$ cat config.mk
export PLATFORM = ihp-sg13g2
export DESIGN_NAME = mmio_uart_tx
export DESIGN_NICKNAME = d
export VERILOG_FILES = /design/src/rtl/mmio_uart_tx.sv
export SDC_FILE = /design/constraint.sdc
export NUM_CORES = 1
export LEC_CHECK = 0
export CAP_MARGIN = 30
export CORE_MARGIN = 20
export CORE_UTILIZATION = 50
export CTS_BUF_LIST = sg13g2_buf_16
export CTS_CLUSTER_SIZE = 6
export DETAILED_ROUTE_END_ITERATION = 12
export DONT_BUFFER_PORTS = 1
export HOLD_SLACK_MARGIN = 0.08
export PLACE_DENSITY = 0.7
export SLEW_MARGIN = 20
export SYNTH_ARGS = -nofsm -noshare
export SYNTH_HDL_FRONTEND = slang
export SYNTH_SLANG_ARGS = --single-unit
$ cat constraint.sdc
create_clock -name clk -period 1.2 [get_ports clk]
set_input_delay 0.24 -clock clk [delete_from_list [all_inputs] [get_ports clk]]
set_output_delay 0.24 -clock clk [all_outputs]
set_load 0.05 [all_outputs]
$ cat src/rtl/mmio_uart_tx.sv
// rtl/mmio_uart_tx.sv - MMIO byte-store UART transmitter, 8N1, LSB first, with FIFO
// Optional sticky overrun flag in STATUS[3] when built with MMIO_UART_OVERRUN_EN defined.
module mmio_uart_tx #(
    parameter logic [31:0] BASE_ADDR    = 32'h0001_0000,
    parameter int          CLKS_PER_BIT = 16,
    parameter int          DEPTH        = 4
) (
    input  logic        clk,
    input  logic        reset_n,
    input  logic        mem_write,
    input  logic [31:0] mem_addr,
    input  logic [31:0] mem_wdata,
    output logic        hit,
    output logic [31:0] rd_data,
    output logic        tx
);
    localparam int PW = $clog2(DEPTH);
    localparam int CW = $clog2(CLKS_PER_BIT);

    typedef enum logic [1:0] {IDLE, START, DATA, STOP} state_t;

    state_t          state, state_next;
    logic [7:0]      fifo_mem [DEPTH];
    logic [PW-1:0]   rd_ptr, wr_ptr;
    logic [PW:0]     count;
    logic [CW-1:0]   baud_cnt;
    logic [2:0]      bit_cnt;
    logic [7:0]      shreg;
    logic            tx_q;
    logic            full, empty, busy, overrun;
    logic            data_hit, push, pop, baud_end;
    logic            unused_wdata;

    assign unused_wdata = ^mem_wdata[31:8];

    assign full     = (count == (PW+1)'(DEPTH));
    assign empty    = (count == '0);
    assign busy     = (state != IDLE);
    assign data_hit = mem_write && (mem_addr == BASE_ADDR);
    // Full comes from the pre-edge count, so a store never rides on a same-cycle pop.
    assign push     = data_hit && !full;
    assign baud_end = (baud_cnt == CW'(CLKS_PER_BIT - 1));

    assign hit     = (mem_addr[31:3] == BASE_ADDR[31:3]);
    assign rd_data = (mem_addr == BASE_ADDR + 32'd4) ? {28'd0, overrun, empty, busy, full} : 32'd0;
    assign tx      = tx_q;

    always_ff @(posedge clk or negedge reset_n) begin
        if (!reset_n) state <= IDLE;
        else          state <= state_next;
    end

    always_comb begin
        state_next = state;
        pop        = 1'b0;
        case (state)
            IDLE: if (!empty) begin
                pop        = 1'b1;
                state_next = START;
            end
            START: if (baud_end) state_next = DATA;
            DATA:  if (baud_end && bit_cnt == 3'd7) state_next = STOP;
            STOP: if (baud_end) begin
                if (!empty) begin
                    pop        = 1'b1;
                    state_next = START;
                end else begin
                    state_next = IDLE;
                end
            end
            default: state_next = IDLE;
        endcase
    end

    always_ff @(posedge clk) begin
        if (push) fifo_mem[wr_ptr] <= mem_wdata[7:0];
    end

    always_ff @(posedge clk or negedge reset_n) begin
        if (!reset_n) begin
            rd_ptr <= '0;
            wr_ptr <= '0;
            count  <= '0;
        end else begin
            if (push) wr_ptr <= wr_ptr + 1'b1;
            if (pop)  rd_ptr <= rd_ptr + 1'b1;
            case ({push, pop})
                2'b10:   count <= count + 1'b1;
                2'b01:   count <= count - 1'b1;
                default: count <= count;
            endcase
        end
    end

    // The popped byte lives in shreg for the whole frame; later stores only touch the FIFO.
    always_ff @(posedge clk or negedge reset_n) begin
        if (!reset_n) begin
            baud_cnt <= '0;
            bit_cnt  <= '0;
            shreg    <= '0;
            tx_q     <= 1'b1;
        end else if (pop) begin
            shreg    <= fifo_mem[rd_ptr];
            baud_cnt <= '0;
            bit_cnt  <= '0;
            tx_q     <= 1'b0;
        end else if (state != IDLE) begin
            if (baud_end) begin
                baud_cnt <= '0;
                case (state)
                    START: begin
                        tx_q  <= shreg[0];
                        shreg <= shreg >> 1;
                    end
                    DATA: begin
                        if (bit_cnt == 3'd7) begin
                            tx_q <= 1'b1;
                        end else begin
                            tx_q    <= shreg[0];
                            shreg   <= shreg >> 1;
                            bit_cnt <= bit_cnt + 1'b1;
                        end
                    end
                    default: tx_q <= 1'b1;
                endcase
            end else begin
                baud_cnt <= baud_cnt + 1'b1;
            end
        end
    end

`ifdef MMIO_UART_OVERRUN_EN
    logic status_store;
    assign status_store = mem_write && (mem_addr == BASE_ADDR + 32'd4);

    always_ff @(posedge clk or negedge reset_n) begin
        if (!reset_n)                overrun <= 1'b0;
        else if (data_hit && full)   overrun <= 1'b1;
        else if (status_store)       overrun <= 1'b0;
    end
`else
    assign overrun = 1'b0;
`endif

endmodule

$ cat ihp-sg13g2_excerpts/config.mk
# Some lines of ihp-sg13g2/config.mk
# The design's config.mk overrides what is set with ?=.
export DONT_USE_CELLS += \
sg13g2_lgcp_1 \
sg13g2_sighold \
sg13g2_slgcp_1 \
sg13g2_dfrbp_2
export IO_PLACER_V ?= Metal2
export IO_PLACER_H ?= Metal3
export MIN_ROUTING_LAYER    ?= Metal2
export MAX_ROUTING_LAYER    ?= Metal5
$ cat ihp-sg13g2_excerpts/tech.lef
# Some lines of ihp-sg13g2/lef/sg13g2_tech.lef
LAYER Metal1
  TYPE ROUTING ;
  DIRECTION HORIZONTAL ;
  PITCH 0.42 ;
  WIDTH 0.16 ;
END Metal1
LAYER Metal2
  TYPE ROUTING ;
  DIRECTION VERTICAL ;
  PITCH 0.48 ;
  WIDTH 0.20 ;
END Metal2
LAYER Metal3
  TYPE ROUTING ;
  DIRECTION HORIZONTAL ;
  PITCH 0.42 ;
  WIDTH 0.20 ;
END Metal3
LAYER Metal4
  TYPE ROUTING ;
  DIRECTION VERTICAL ;
  PITCH 0.48 ;
  WIDTH 0.20 ;
END Metal4
LAYER Metal5
  TYPE ROUTING ;
  DIRECTION HORIZONTAL ;
  PITCH 0.42 ;
  WIDTH 0.20 ;
END Metal5
# Some lines of ihp-sg13g2/lef/sg13g2_stdcell.lef
SITE CoreSite
  CLASS CORE ;
  SIZE 0.48 BY 3.78 ;
END CoreSite
$ cat ihp-sg13g2_excerpts/setRC.tcl
# Some lines of ihp-sg13g2/setRC.tcl
# kohm/um and pF/um, for estimates until the routed wires are extracted.
set_layer_rc -layer Metal2 -resistance 2.53519E-03 -capacitance 1.69121E-04
set_layer_rc -layer Metal3 -resistance 1.54329E-03 -capacitance 1.82832E-04
set_layer_rc -layer Metal4 -resistance 6.31424E-04 -capacitance 1.66454E-04
set_layer_rc -layer Metal5 -resistance 6.84051E-04 -capacitance 8.57431E-05
set_wire_rc -signal -resistance 2.07259E-03 -capacitance 1.73072E-04
set_wire_rc -clock -resistance 2.48603E-03 -capacitance 1.44812E-04
$ cat ihp-sg13g2_excerpts/cells.lib
/* An excerpt, not the whole library; the values are those that the flow read. It holds, for a
   selection of cell families, the type with the most total area after synthesis of the first run.
   It also covers part of the worst setup path after layout of the first run. Some of that path's
   arcs have their delay table, with only the index points near the path's slews and loads.
   Everything else is left out. */
/* ihp-sg13g2/lib/sg13g2_stdcell_typ_1p20V_25C.lib */
library (sg13g2_stdcell_typ_1p20V_25C) {
  delay_model : table_lookup;
  capacitive_load_unit (1,pf);
  leakage_power_unit : "1pW";
  time_unit : "1ns";
  voltage_unit : "1V";
  nom_temperature : 25;
  nom_voltage : 1.2;
  operating_conditions (sg13g2_stdcell_typ_1p20V_25C) {
    process : 1;
    temperature : 25;
    voltage : 1.2;
  }
  lu_table_template (TIMING_DELAY_7x7ds1) {
    variable_1 : input_net_transition;
    variable_2 : total_output_net_capacitance;
  }
  cell (sg13g2_a21oi_1) {
    area : 9.072;
    cell_leakage_power : 114.477;
    pin (Y) {
      direction : "output";
      function : "!((A1*A2)+B1)";
      max_capacitance : 0.3;
    }
    pin (A1) {
      direction : "input";
      capacitance : 0.00301392;
      rise_capacitance : 0.00298592;
      fall_capacitance : 0.00304192;
    }
    pin (A2) {
      direction : "input";
      capacitance : 0.00304949;
      rise_capacitance : 0.00309582;
      fall_capacitance : 0.00300316;
    }
    pin (B1) {
      direction : "input";
      capacitance : 0.00287829;
      rise_capacitance : 0.0029488;
      fall_capacitance : 0.00280779;
    }
  }
  cell (sg13g2_and3_2) {
    area : 12.7008;
    pin (X) {
      direction : "output";
      function : "(A*B*C)";
      max_capacitance : 0.6;
      timing () {
        related_pin : "B";
        timing_sense : positive_unate;
        timing_type : combinational;
        cell_rise (TIMING_DELAY_7x7ds1) {
          index_1 ("0.0186, 0.0966, 0.174, 0.3294");
          index_2 ("0.001, 0.0468, 0.078");
          values ( \
            "0.121094, 0.210044, 0.255274", \
            "0.153584, 0.242931, 0.288392", \
            "0.179479, 0.270298, 0.315952", \
            "0.220003, 0.314374, 0.360346" \
          );
        }
      }
    }
    pin (A) {
      direction : "input";
      capacitance : 0.00255446;
      rise_capacitance : 0.00255073;
      fall_capacitance : 0.00255819;
    }
    pin (B) {
      direction : "input";
      capacitance : 0.00252396;
      rise_capacitance : 0.00257083;
      fall_capacitance : 0.00247709;
    }
    pin (C) {
      direction : "input";
      capacitance : 0.00252784;
      rise_capacitance : 0.00258596;
      fall_capacitance : 0.00246972;
    }
  }
  cell (sg13g2_buf_1) {
    area : 7.2576;
    cell_leakage_power : 110.317;
    pin (X) {
      direction : "output";
      function : "A";
      max_capacitance : 0.3;
    }
    pin (A) {
      direction : "input";
      capacitance : 0.00226339;
      rise_capacitance : 0.00229273;
      fall_capacitance : 0.00223405;
    }
  }
  cell (sg13g2_dfrbpq_1) {
    area : 48.9888;
    cell_leakage_power : 510.516;
    pin (Q) {
      direction : "output";
      function : "IQ";
      max_capacitance : 0.3;
    }
    pin (CLK) {
      direction : "input";
      capacitance : 0.00276968;
      rise_capacitance : 0.00296935;
      fall_capacitance : 0.00253673;
    }
    pin (D) {
      direction : "input";
      capacitance : 0.00141962;
      rise_capacitance : 0.00140953;
      fall_capacitance : 0.00142972;
    }
    pin (RESET_B) {
      direction : "input";
      capacitance : 0.00508666;
      rise_capacitance : 0.00509659;
      fall_capacitance : 0.00507838;
    }
    ff (IQ,IQN) {
      clear : "RESET_B'";
      clocked_on : "CLK";
      next_state : "D";
    }
  }
  cell (sg13g2_mux2_1) {
    area : 18.144;
    cell_leakage_power : 246.339;
    pin (X) {
      direction : "output";
      function : "(!S*A0)+(S*A1)";
      max_capacitance : 0.3;
    }
    pin (A0) {
      direction : "input";
      capacitance : 0.00278055;
      rise_capacitance : 0.00282301;
      fall_capacitance : 0.00273808;
    }
    pin (A1) {
      direction : "input";
      capacitance : 0.00288461;
      rise_capacitance : 0.0029269;
      fall_capacitance : 0.00284232;
    }
    pin (S) {
      direction : "input";
      capacitance : 0.00505031;
      rise_capacitance : 0.00509659;
      fall_capacitance : 0.00500403;
    }
  }
  cell (sg13g2_nand4_1) {
    area : 10.8864;
    pin (Y) {
      direction : "output";
      function : "!(A*B*C*D)";
      max_capacitance : 0.3;
      timing () {
        related_pin : "C";
        timing_sense : negative_unate;
        timing_type : combinational;
        cell_fall (TIMING_DELAY_7x7ds1) {
          index_1 ("0.0186, 0.0966");
          index_2 ("0.001, 0.0234");
          values ( \
            "0.0791897, 0.257114", \
            "0.10484, 0.287102" \
          );
        }
      }
    }
    pin (A) {
      direction : "input";
      capacitance : 0.00287103;
      rise_capacitance : 0.00290247;
      fall_capacitance : 0.00283958;
    }
    pin (B) {
      direction : "input";
      capacitance : 0.00301034;
      rise_capacitance : 0.00310698;
      fall_capacitance : 0.00291369;
    }
    pin (C) {
      direction : "input";
      capacitance : 0.00302907;
      rise_capacitance : 0.00313842;
      fall_capacitance : 0.00291972;
    }
    pin (D) {
      direction : "input";
      capacitance : 0.00299934;
      rise_capacitance : 0.00312127;
      fall_capacitance : 0.00287742;
    }
  }
  cell (sg13g2_nor3_2) {
    area : 16.3296;
    pin (Y) {
      direction : "output";
      function : "!(A+B+C)";
      max_capacitance : 0.6;
      timing () {
        related_pin : "C";
        timing_sense : negative_unate;
        timing_type : combinational;
        cell_rise (TIMING_DELAY_7x7ds1) {
          index_1 ("0.0966, 0.174, 0.3294");
          index_2 ("0.001, 0.0468");
          values ( \
            "0.0695274, 0.282839", \
            "0.0837911, 0.313448", \
            "0.103388, 0.372808" \
          );
        }
      }
    }
    pin (A) {
      direction : "input";
      capacitance : 0.00575969;
      rise_capacitance : 0.00569391;
      fall_capacitance : 0.00582547;
    }
    pin (B) {
      direction : "input";
      capacitance : 0.0057518;
      rise_capacitance : 0.00575015;
      fall_capacitance : 0.00575344;
    }
    pin (C) {
      direction : "input";
      capacitance : 0.00557185;
      rise_capacitance : 0.00574315;
      fall_capacitance : 0.00540054;
    }
  }
  cell (sg13g2_nor4_2) {
    area : 21.7728;
    pin (Y) {
      direction : "output";
      function : "!(A+B+C+D)";
      max_capacitance : 0.6;
      timing () {
        related_pin : "A";
        timing_sense : negative_unate;
        timing_type : combinational;
        cell_rise (TIMING_DELAY_7x7ds1) {
          index_1 ("0.0186, 0.0966, 0.174");
          index_2 ("0.001, 0.0468");
          values ( \
            "0.111204, 0.386114", \
            "0.13666, 0.41212", \
            "0.153314, 0.431654" \
          );
        }
      }
    }
    pin (A) {
      direction : "input";
      capacitance : 0.00575888;
      rise_capacitance : 0.00569235;
      fall_capacitance : 0.0058254;
    }
    pin (B) {
      direction : "input";
      capacitance : 0.00571716;
      rise_capacitance : 0.00569981;
      fall_capacitance : 0.0057345;
    }
    pin (C) {
      direction : "input";
      capacitance : 0.00567206;
      rise_capacitance : 0.00570015;
      fall_capacitance : 0.00564397;
    }
    pin (D) {
      direction : "input";
      capacitance : 0.00553397;
      rise_capacitance : 0.00571868;
      fall_capacitance : 0.00534926;
    }
  }
  cell (sg13g2_o21ai_1) {
    area : 9.072;
    cell_leakage_power : 126.64;
    pin (Y) {
      direction : "output";
      function : "!((A1+A2)*B1)";
      max_capacitance : 0.3;
    }
    pin (A1) {
      direction : "input";
      capacitance : 0.00337155;
      rise_capacitance : 0.00346418;
      fall_capacitance : 0.00327892;
    }
    pin (A2) {
      direction : "input";
      capacitance : 0.0033406;
      rise_capacitance : 0.00352754;
      fall_capacitance : 0.00315366;
    }
    pin (B1) {
      direction : "input";
      capacitance : 0.00320963;
      rise_capacitance : 0.00329962;
      fall_capacitance : 0.00311964;
    }
  }
}
After elaboration in Yosys (flattened, before gate mapping). Memories as Yosys holds them, arrays and structs flattened. Index checks and enable logic that the tools add are counted. W data, S select, Z words.

Memories kept: 1. Flip-flop bits (word level): 25. Output and inout bits: 34. RAM bits: 32.

Memories: fifo_mem (depth 4, width 8, read ports 1, clocked after Yosys merged registers in 0, write ports 1, line 23) `logic [7:0] fifo_mem [DEPTH];`.

Muxes and demuxes: 31. Reductions and logical operators: 16. Add/sub/neg operators: 6. Equality and inequality tests: 17.

Operator list (count): $eq A32 B17 Y1 const B (2); $mux W8 (4); $eq A29 B14 Y1 const B (1); $mux W3 (6); $pmux W8 S2 (1); $mux W4 (3); $reduce_and A4 Y1 (3); $ne A2 B2 Y1 const B (5); $reduce_bool A2 Y1 (5); $mux W1 (9); $mux W2 (4); $pmux W2 S4 (1); $add A3 B1 Y3 const B (2); $eq A2 B2 Y1 const B (3); $eq A3 B3 Y1 const B (2); $pmux W3 S2 (1); $add A2 B1 Y2 const B (2); $add A4 B1 Y4 const B (1); $eq A2 B1 Y1 const B (2); $eq A4 B4 Y1 const B (1); $pmux W1 S2 (2); $logic_and A1 B1 Y1 (3); $logic_not A3 Y1 (1); $ne A3 B3 Y1 const B (1); 5 further kinds (5).

Longest topological paths before layout. Gate-level depths: netlist of the first run.

Depth in word-level cells: 6. Depth in mapped cells: 9.

Least setup slack after synthesis of the first run. No wires, ideal clock.

Kind: input to output. Start point: in mem_addr[5]. End point: out rd_data[0]. Cell stages on the path: 5. Path buffers: 0. Data required time: 960 ps. Arrival time: 1402 ps. Setup slack: -442 ps. Cells stage by stage: nor4_1 -> nand4_1 -> nor3_2 -> and3_1 -> and3_1.

Word-level cells in the longest chain between the ends: 2.

Ends and longest elaborated chain: from (decl) (line 11) `input logic [31:0] mem_addr,`; $eq A32 B17 Y1 (line 45) `assign rd_data = (mem_addr == BASE_ADDR + 32'd4) ? {28'd0, overrun, empty, busy, full} : 32'd0;`; $mux W3 (line 45); to (decl) (line 14) `output logic [31:0] rd_data,`.

Every way passes these cells.

Final worst setup path of the first run.
Start point: in mem_addr[15]. End point: out rd_data[0].

Same word-level chain as after synthesis.

The excerpt's cells in the synthesized netlist of the first run.
Cells by type: dfrbpq_1 (count 57, total area 2792.4 µm²); mux2_1 (count 35, total area 635.0 µm²); buf_1 (count 39, total area 283.0 µm²); a21oi_1 (count 20, total area 181.4 µm²); o21ai_1 (count 14, total area 127.0 µm²); nor4_2 (count 5, total area 108.9 µm²); nand4_1 (count 9, total area 98.0 µm²); nor3_2 (count 1, total area 16.3 µm²); types not in the excerpt (25) (count 116, total area 1346.3 µm²); total (count 296, total area 5588.4 µm²).

Slew, load and delay along the final worst setup path of the first run. Extracted parasitics: loads include the wires, and delays are computed at the effective capacitance, not at the whole load.

Kind: input to output. Input arrival: 0.2400 ns.

Arc by arc: nor4_2 (arc A -> Y, edges fall -> rise, wire delay to the input 0.0001 ns, slew at the input 0.0002 ns, fanout 1, load capacitance 0.0042 pF, arc delay 0.1241 ns, output arrival 0.3642 ns); nand4_1 (arc C -> Y, edges rise -> fall, wire delay to the input 0.0000 ns, slew at the input 0.0960 ns, fanout 1, load capacitance 0.0107 pF, arc delay 0.1838 ns, output arrival 0.5480 ns); nor3_2 (arc C -> Y, edges fall -> rise, wire delay to the input 0.0002 ns, slew at the input 0.1537 ns, fanout 2, load capacitance 0.0099 pF, arc delay 0.1240 ns, output arrival 0.6722 ns); and3_2 (arc B -> X, edges rise -> rise, wire delay to the input 0.0002 ns, slew at the input 0.1131 ns, fanout 3, load capacitance 0.0161 pF, arc delay 0.1886 ns, output arrival 0.8609 ns); and3_2 (arc B -> X, edges rise -> rise, wire delay to the input 0.0001 ns, slew at the input 0.0577 ns, fanout 1, load capacitance 0.0530 pF, arc delay 0.2351 ns, output arrival 1.0962 ns).

Arrival time: 1.0969 ns. Data required time: 0.9600 ns. Setup slack: -0.1369 ns.

==> results of run 1 <==
## flip-flops by register name, indices dropped and copies added (netlist names)
| register | count |
|---|---|
| baud_cnt | 4 |
| wr_ptr | 2 |
| tx | 1 |
| rd_ptr | 2 |
| count | 3 |
| shreg | 8 |
| state | 2 |
| fifo_mem | 32 |
| bit_cnt | 3 |
## cells in the mapped netlist, drive strengths merged
library cell / n
nor2: 17
nand2b: 2
nor3: 5
and3: 5
a221oi: 5
buf: 46
and4: 2
tielo: 1
or2: 3
nor2b: 6
inv: 10
nand3b: 2
nand4: 9
nand3: 6
o21ai: 14
tiehi: 1
and2: 3
nor4: 10
mux4: 8
a21oi: 21
or3: 1
a21o: 2
dfrbpq: 57
nand2: 15
xor2: 3
or4: 1
xnor2: 6
mux2: 35
## metrics by stage
| step | setup slack (ns) | instances | hold WS, ns | cell area (sq um) |
|---|---|---|---|---|
| final | -0.137 | 378 | 0.133 | 7190 |
| after global routing | -0.199 | 378 | 0.126 | 7190 |
| after CTS | -0.138 | 371 | 0.131 | 6880 |
| after detailed placement | -0.151 | 348 | 0.286 | 6070 |
| after global placement | -0.141 | 348 | 0.286 | 6070 |
| after floorplan | -0.366 | 355 | 0.268 | 6050 |
## worst max-delay path: cells and delay by family
family / cells / cell delay (ns)
AND/OR/NAND/NOR: 5 / 0.85
## timing repair
item / CTS / global route
pin swaps: 5 / 10
gates cloned: 0 / 0
gates resized for setup: 0 / 43
endpoints found under the setup margin: 4 / 26
setup buffers: 0 / 7
## cell families after synthesis
logic type,share of synthesized area [%]
simple gates,15.6
xor+xnor,2.34
other cells,0.260
mux,16.8
buf+inv,7.47
flops,50.0
compound gates,7.53
## power by group
group          internal, mW  switching [mW]  total (mW)
Clock                  2.06           0.721        2.78
Sequential             2.54   0.00000000160        2.54
Combinational       0.00724           0.110       0.117
Total                  4.60           0.830        5.43
## cells in the final DEF (no fill, tap or decap), types with 5 or more instances in the layout
master / count
a221oi_1: 5
inv_1: 17
nor2b_2: 5
dfrbpq_1: 54
buf_8: 9
nand3_1: 6
nand2_1: 12
buf_4: 5
tiehi: 32
nor2_1: 16
buf_2: 6
buf_16: 19
a21oi_1: 10
o21ai_1: 14
xnor2_1: 6
buf_1: 23
a21oi_2: 11
mux4_1: 8
mux2_1: 35
nand4_1: 9
nor4_2: 8
tielo: 29
## routing by layer
metal,up-vias,track usage (%)
Metal1,1180,-
Metal2,958,16.6
Metal3,14,9.21
Metal4,0,0
Metal5,-,0
## how the worst max path moves through the flow
stage	end	slack [ns]	cells past startpoint
3_5_place_dp	rd_data[0]	-0.15	5
5_1_grt	rd_data[0]	-0.20	5
6_report	rd_data[0]	-0.14	5
3_3_place_gp	rd_data[0]	-0.14	5
4_1_cts	rd_data[0]	-0.14	5
2_1_floorplan	rd_data[0]	-0.37	5
## area by class of cell
cell class                 instances  area (sq um)
fill                             462          3540
clock inverter                     7          38.1
sequential                        57          2800
tie                               61           443
multi-input combinational        181          2490
clock buffer                      17           771
timing repair buffer              45           597
inverter                          10          54.4
==> summary.md, run 1 <==
| Metric | Value |
|---|---|
| Number of buffers created by CTS | `17` |
| Worst-path clk slew | `0.02 ns` |
| Worst setup path class | `in -> out` |
| Critical path launch point | `mem_addr[15]` |
| Worst Setup Start Kind | `input port` |
| Initial DRC count | `56` |
| Antenna cells | `0` |
| H-Tree Level Count | `4` |
| Die width | `146 um` |
| Worst Hold Class | `in -> async` |
| Post-Route Setup TNS | `-0.390 ns` |
| Critical path cell sequence | `nor4_2 > nand4_1 > nor3_2 > and3_2 > and3_2` |
| Max-fanout violation count | `1` |
| Hold Fails Final Rpt | `0` |
| Root Driver | `buf_16` |
| Tmin final | `1.34 ns` |
| # IOs | `101` |
| Top achievable clock speed | `748 MHz` |
| Initial antenna violation count | `0` |
| Final Cycle Share | `111%` |
| Metal2 wire length | `5680 um` |
| Clk buf depth | `2` |
| Buffers on Ports | `0` |
| Worst R2R Path Depth | `6` |
| Final Setup Violations | `6` |
| GP Congestion | `0.504` |
| DIE AREA | `0.0212 sq mm` |
| Crit path arrival time | `1.10 ns` |
| Post-synthesis instance total | `296` |
| Top cell type's share of synthesized area | `50.0%` |
| DRC Markers | `0` |
| Vias per cell | `5.69` |
| Max Slew Vio Count | `0` |
| CTS tree | `built` |
| Via count | `2152` |
| Clk sinks | `57` |
| Row count | `27` |
| Flops & latches, synth | `57` |
| Post-Syn Area | `0.00559 sq mm` |
| Vias in the first global route | `2309` |
| Slowest CP cell | `and3_2` |
| YS warnings | `1` |
| Largest area contributor in the netlist | `dfrbpq_1` |
| Cts hold-fix bufs | `0` |
| Tap Cells | `0` |
| Router iterations before antenna repair | `4` |
| Final ANT Viol Nets | `0` |
| Clk_skew | `0.00387 ns` |
| Largest cells by area after synthesis | `dfrbpq_1 (50%), mux2_1 (11%), mux4_1 (5.5%), buf_1 (5.1%), a21oi_1 (3.2%)` |
| Pin count of the biggest net entering global routing | `26` |
| Uppermost layer routed | `Metal4` |
| Yosys cell types | `33` |
| Drt total wl | `9520 um` |
| Reg2reg end | `shreg[6]$_DFFE_PN0P_` |
| NumNets Final | `440` |
| Worst-Margin Slew | `0.300 ns` |
| Metal4 WL | `55 um` |
| Syn_area_per_cell | `18.9 sq um` |
| Failing checks | `max-fanout violations, negative setup slack` |
| Worst Path Max Fanout | `3` |
| CORE AREA | `0.0107 sq mm` |
| Die H | `146 um` |
| Starting Density | `52.1%` |
| GRT Util Overall | `6.22%` |
| Max transition margin | `88.0%` |
| Routed length per instance | `25.2 um` |
| Register area share after synthesis | `50.0%` |
| Max stage delay on crit path | `0.24 ns` |
| Share of layout cells above drive strength 1 | `20.1%` |
| Critical R2R Launch | `baud_cnt[1]$_DFFE_PN0P_` |
| Pwr Total | `5.43 mW` |
| First-pass GRT wire length | `14800 um` |
| R2R Setup Slk | `-0.03 ns` |
| CP most frequent cell | `and3_2` |
| P_leak | `285 nW` |
| Max-Cap Viols | `0` |
| Pwr dens | `755 mW/mm^2` |
| CP Capture Type | `output pin` |
| Grt total ovfl | `0` |
| Skew-Pair Late Insertion Delay | `0.21 ns` |
| CP required | `0.96 ns` |
| Peak supply drop | `0.00919 V` |
| Outcome | `complete, but fails checks` |
| Detail Placement HPWL | `7140 um` |
| RSZ-0062 raised after global routing | `true` |
| Fin util | `67.0%` |
| Setup WS post-layout | `-0.137 ns` |
| DR WL Metal3 | `3790 um` |
| Area growth syn-to-layout | `28.7%` |
Note: power is estimated with default switching activity, not from simulation.
==> run 2, diff against run 1 <==
CELL_PAD_IN_SITES_DETAIL_PLACEMENT = 1   (was not set)
CELL_PAD_IN_SITES_GLOBAL_PLACEMENT = 1   (was not set)
CORE_UTILIZATION = 45   (was 50)
CTS_CLUSTER_DIAMETER = 150   (was not set)
PLACE_DENSITY = not set   (was 0.7)
PLACE_DENSITY_LB_ADDON = 0.1   (was not set)
==> run 2 against run 1 <==
Effect of this change: the run still ends with max-fanout violations, negative setup slack unresolved; combinational power barely moved; clock skew is 0.0079 ns higher; power is 0.34% higher; register-to-register slack gained 0.04 ns; clock power hardly changed; cell count down 0.53%; non-clock buffer count is 2 lower; first-iteration DRC count increased by 16%; global-route usage up 0.31 points; largest cell class unchanged; sequential share of layout area is 0.32 points higher; clock-buffer cell count unchanged; core utilization is 6.3 points lower.
==> summary.md, run 2 (synthesis results as in run 1) <==
| Metric | Value |
|---|---|
| Max transition margin | `90.0%` |
| Buffers on Ports | `0` |
| Final Setup Violations | `6` |
| Die width | `151 um` |
| DR WL Metal3 | `4130 um` |
| Worst Setup Start Kind | `input port` |
| Post-route design area | `0.00712 sq mm` |
| Grt total ovfl | `0` |
| Row count | `28` |
| Metal2 wire length | `6490 um` |
| Peak supply drop | `0.00867 V` |
| Worst setup path class | `in -> out` |
| Area growth syn-to-layout | `27.5%` |
| Pin count of the biggest net entering global routing | `26` |
| Metal4 WL | `57 um` |
| First-pass GRT wire length | `16700 um` |
| Max Slew Vio Count | `0` |
| Worst-path clk slew | `0.02 ns` |
| Final Non-Filler Cells | `376` |
| Via count | `2167` |
| Antenna cells | `0` |
| Detail Placement HPWL | `7950 um` |
| Fin util | `60.7%` |
| Commonest non-fill, non-tap cells in the layout | `dfrbpq_1 (56), mux2_1 (35), tiehi (32), tielo (29), buf_1 (23)` |
| H-Tree Level Count | `4` |
| Critical R2R Launch | `baud_cnt[2]$_DFFE_PN0P_` |
| Hold Fails Final Rpt | `0` |
| Outcome | `complete, but fails checks` |
| Tap Cells | `0` |
| Initial DRC count | `65` |
| Clk_skew | `0.0118 ns` |
| Crit path arrival time | `1.08 ns` |
| Uppermost layer routed | `Metal5` |
| Vias per cell | `5.76` |
| Clk buf depth | `2` |
| Share of layout cells above drive strength 1 | `19.1%` |
| # IOs | `101` |
| Clk sinks | `57` |
| Fin Hold WS | `0.122 ns` |
| Die H | `151 um` |
| Vias in the first global route | `2424` |
| NumNets Final | `438` |
| Initial antenna violation count | `0` |
| Starting Density | `47.6%` |
| Placed cell area | `0.00605 sq mm` |
| Final ANT Viol Nets | `0` |
| Max-fanout violation count | `1` |
| Max-Cap Viols | `0` |
| CP Capture Type | `output pin` |
| Placed cell count | `347` |
| RSZ-0062 raised after global routing | `true` |
| Setup WS post-layout | `-0.122 ns` |
| Max reg flops | `32` |
| Critical path launch point | `mem_addr[8]` |
| Drt total wl | `10700 um` |
| GP Congestion | `0.516` |
| P_leak | `309 nW` |
| Worst Path Max Fanout | `3` |
| Top achievable clock speed | `756 MHz` |
| Worst-Margin Slew | `0.251 ns` |
| Pwr Total | `5.45 mW` |
| CTS tree | `built` |
| DRC Markers | `0` |
| GRT Util Overall | `6.53%` |
| Final Cycle Share | `110%` |
| Worst Hold Class | `in -> async` |
| DIE AREA | `0.0229 sq mm` |
| Failing checks | `max-fanout violations, negative setup slack` |
| CORE AREA | `0.0117 sq mm` |
| Root Driver | `buf_16` |
| Top Registers | `fifo_mem (32), shreg (8), baud_cnt (4)` |
| Tmin final | `1.32 ns` |
| CP required | `0.96 ns` |
| Largest Register | `fifo_mem` |
| Number of buffers created by CTS | `17` |
| Most common cell after layout, fill and taps aside | `dfrbpq_1` |
| Pwr dens | `765 mW/mm^2` |
| Routed length per instance | `28.4 um` |
| Worst R2R Path Depth | `5` |
| Skew-Pair Late Insertion Delay | `0.21 ns` |
| Router iterations before antenna repair | `4` |
-- run 2: cell types whose count changed in the layout (fill, tap and decap cells not counted), moves of 2 or more --
cell	previous run	this run
buf_16	19	17
dfrbpq_2	3	1
dfrbpq_1	54	56
buf_8	9	11
-- run 2: what timing repair did --
item | in CTS | in global routing
setup buffers | 1 | 5
hold buffers | 0 | 0
setup endpoints to repair | 8 | 33
gates resized for setup | 8 | 28
pin swaps | 7 | 16
-- run 2: final timing paths --
path	to	slack [ns]
min	wr_ptr[0]$_DFFE_PN0P_	0.12
max in group asynchronous	baud_cnt[3]$_DFFE_PN0P_	1.04
max reg2reg	shreg[6]$_DFFE_PN0P_	0.01
min reg2reg	tx$_DFFE_PN1P_	0.30
max	rd_data[0]	-0.12
min in group clk	fifo_mem[1][5]$_DFFE_PP_	0.16
-- run 2: metal layers --
metal,GRT usage (%),up-vias
Metal1,-,1174
Metal2,17.8,978
Metal5,0,-
Metal3,9.37,13
Metal4,0,2
-- run 2: cell type report --
cell class                 instances  area [sq um]
sequential                        57          2790
tie                               61           443
clock buffer                      17           771
fill                             690          4610
timing repair buffer              43           530
clock inverter                     7          38.1
multi-input combinational        181          2490
inverter                          10          54.4
-- run 2: report_power, final --
part           total [mW]  switching (mW)  internal (mW)
Sequential           2.54   0.00000000175           2.54
Combinational       0.118           0.110        0.00741
Clock                2.79           0.739           2.05
-- run 2: stage by stage --
stage	setup TNS, ns	setup WS [ns]
floorplan	-3.92	-0.366
global placement	-3.90	-0.171
detailed placement	-5.10	-0.182
CTS	-0.396	-0.149
global route	-2.37	-0.195
finish	-0.293	-0.122
-- run 2: critical path, cell delays in order --
cell and delay (ns):
nor4_2 0.13, nand4_1 0.17, nor3_2 0.12, and3_2 0.18, and3_2 0.24
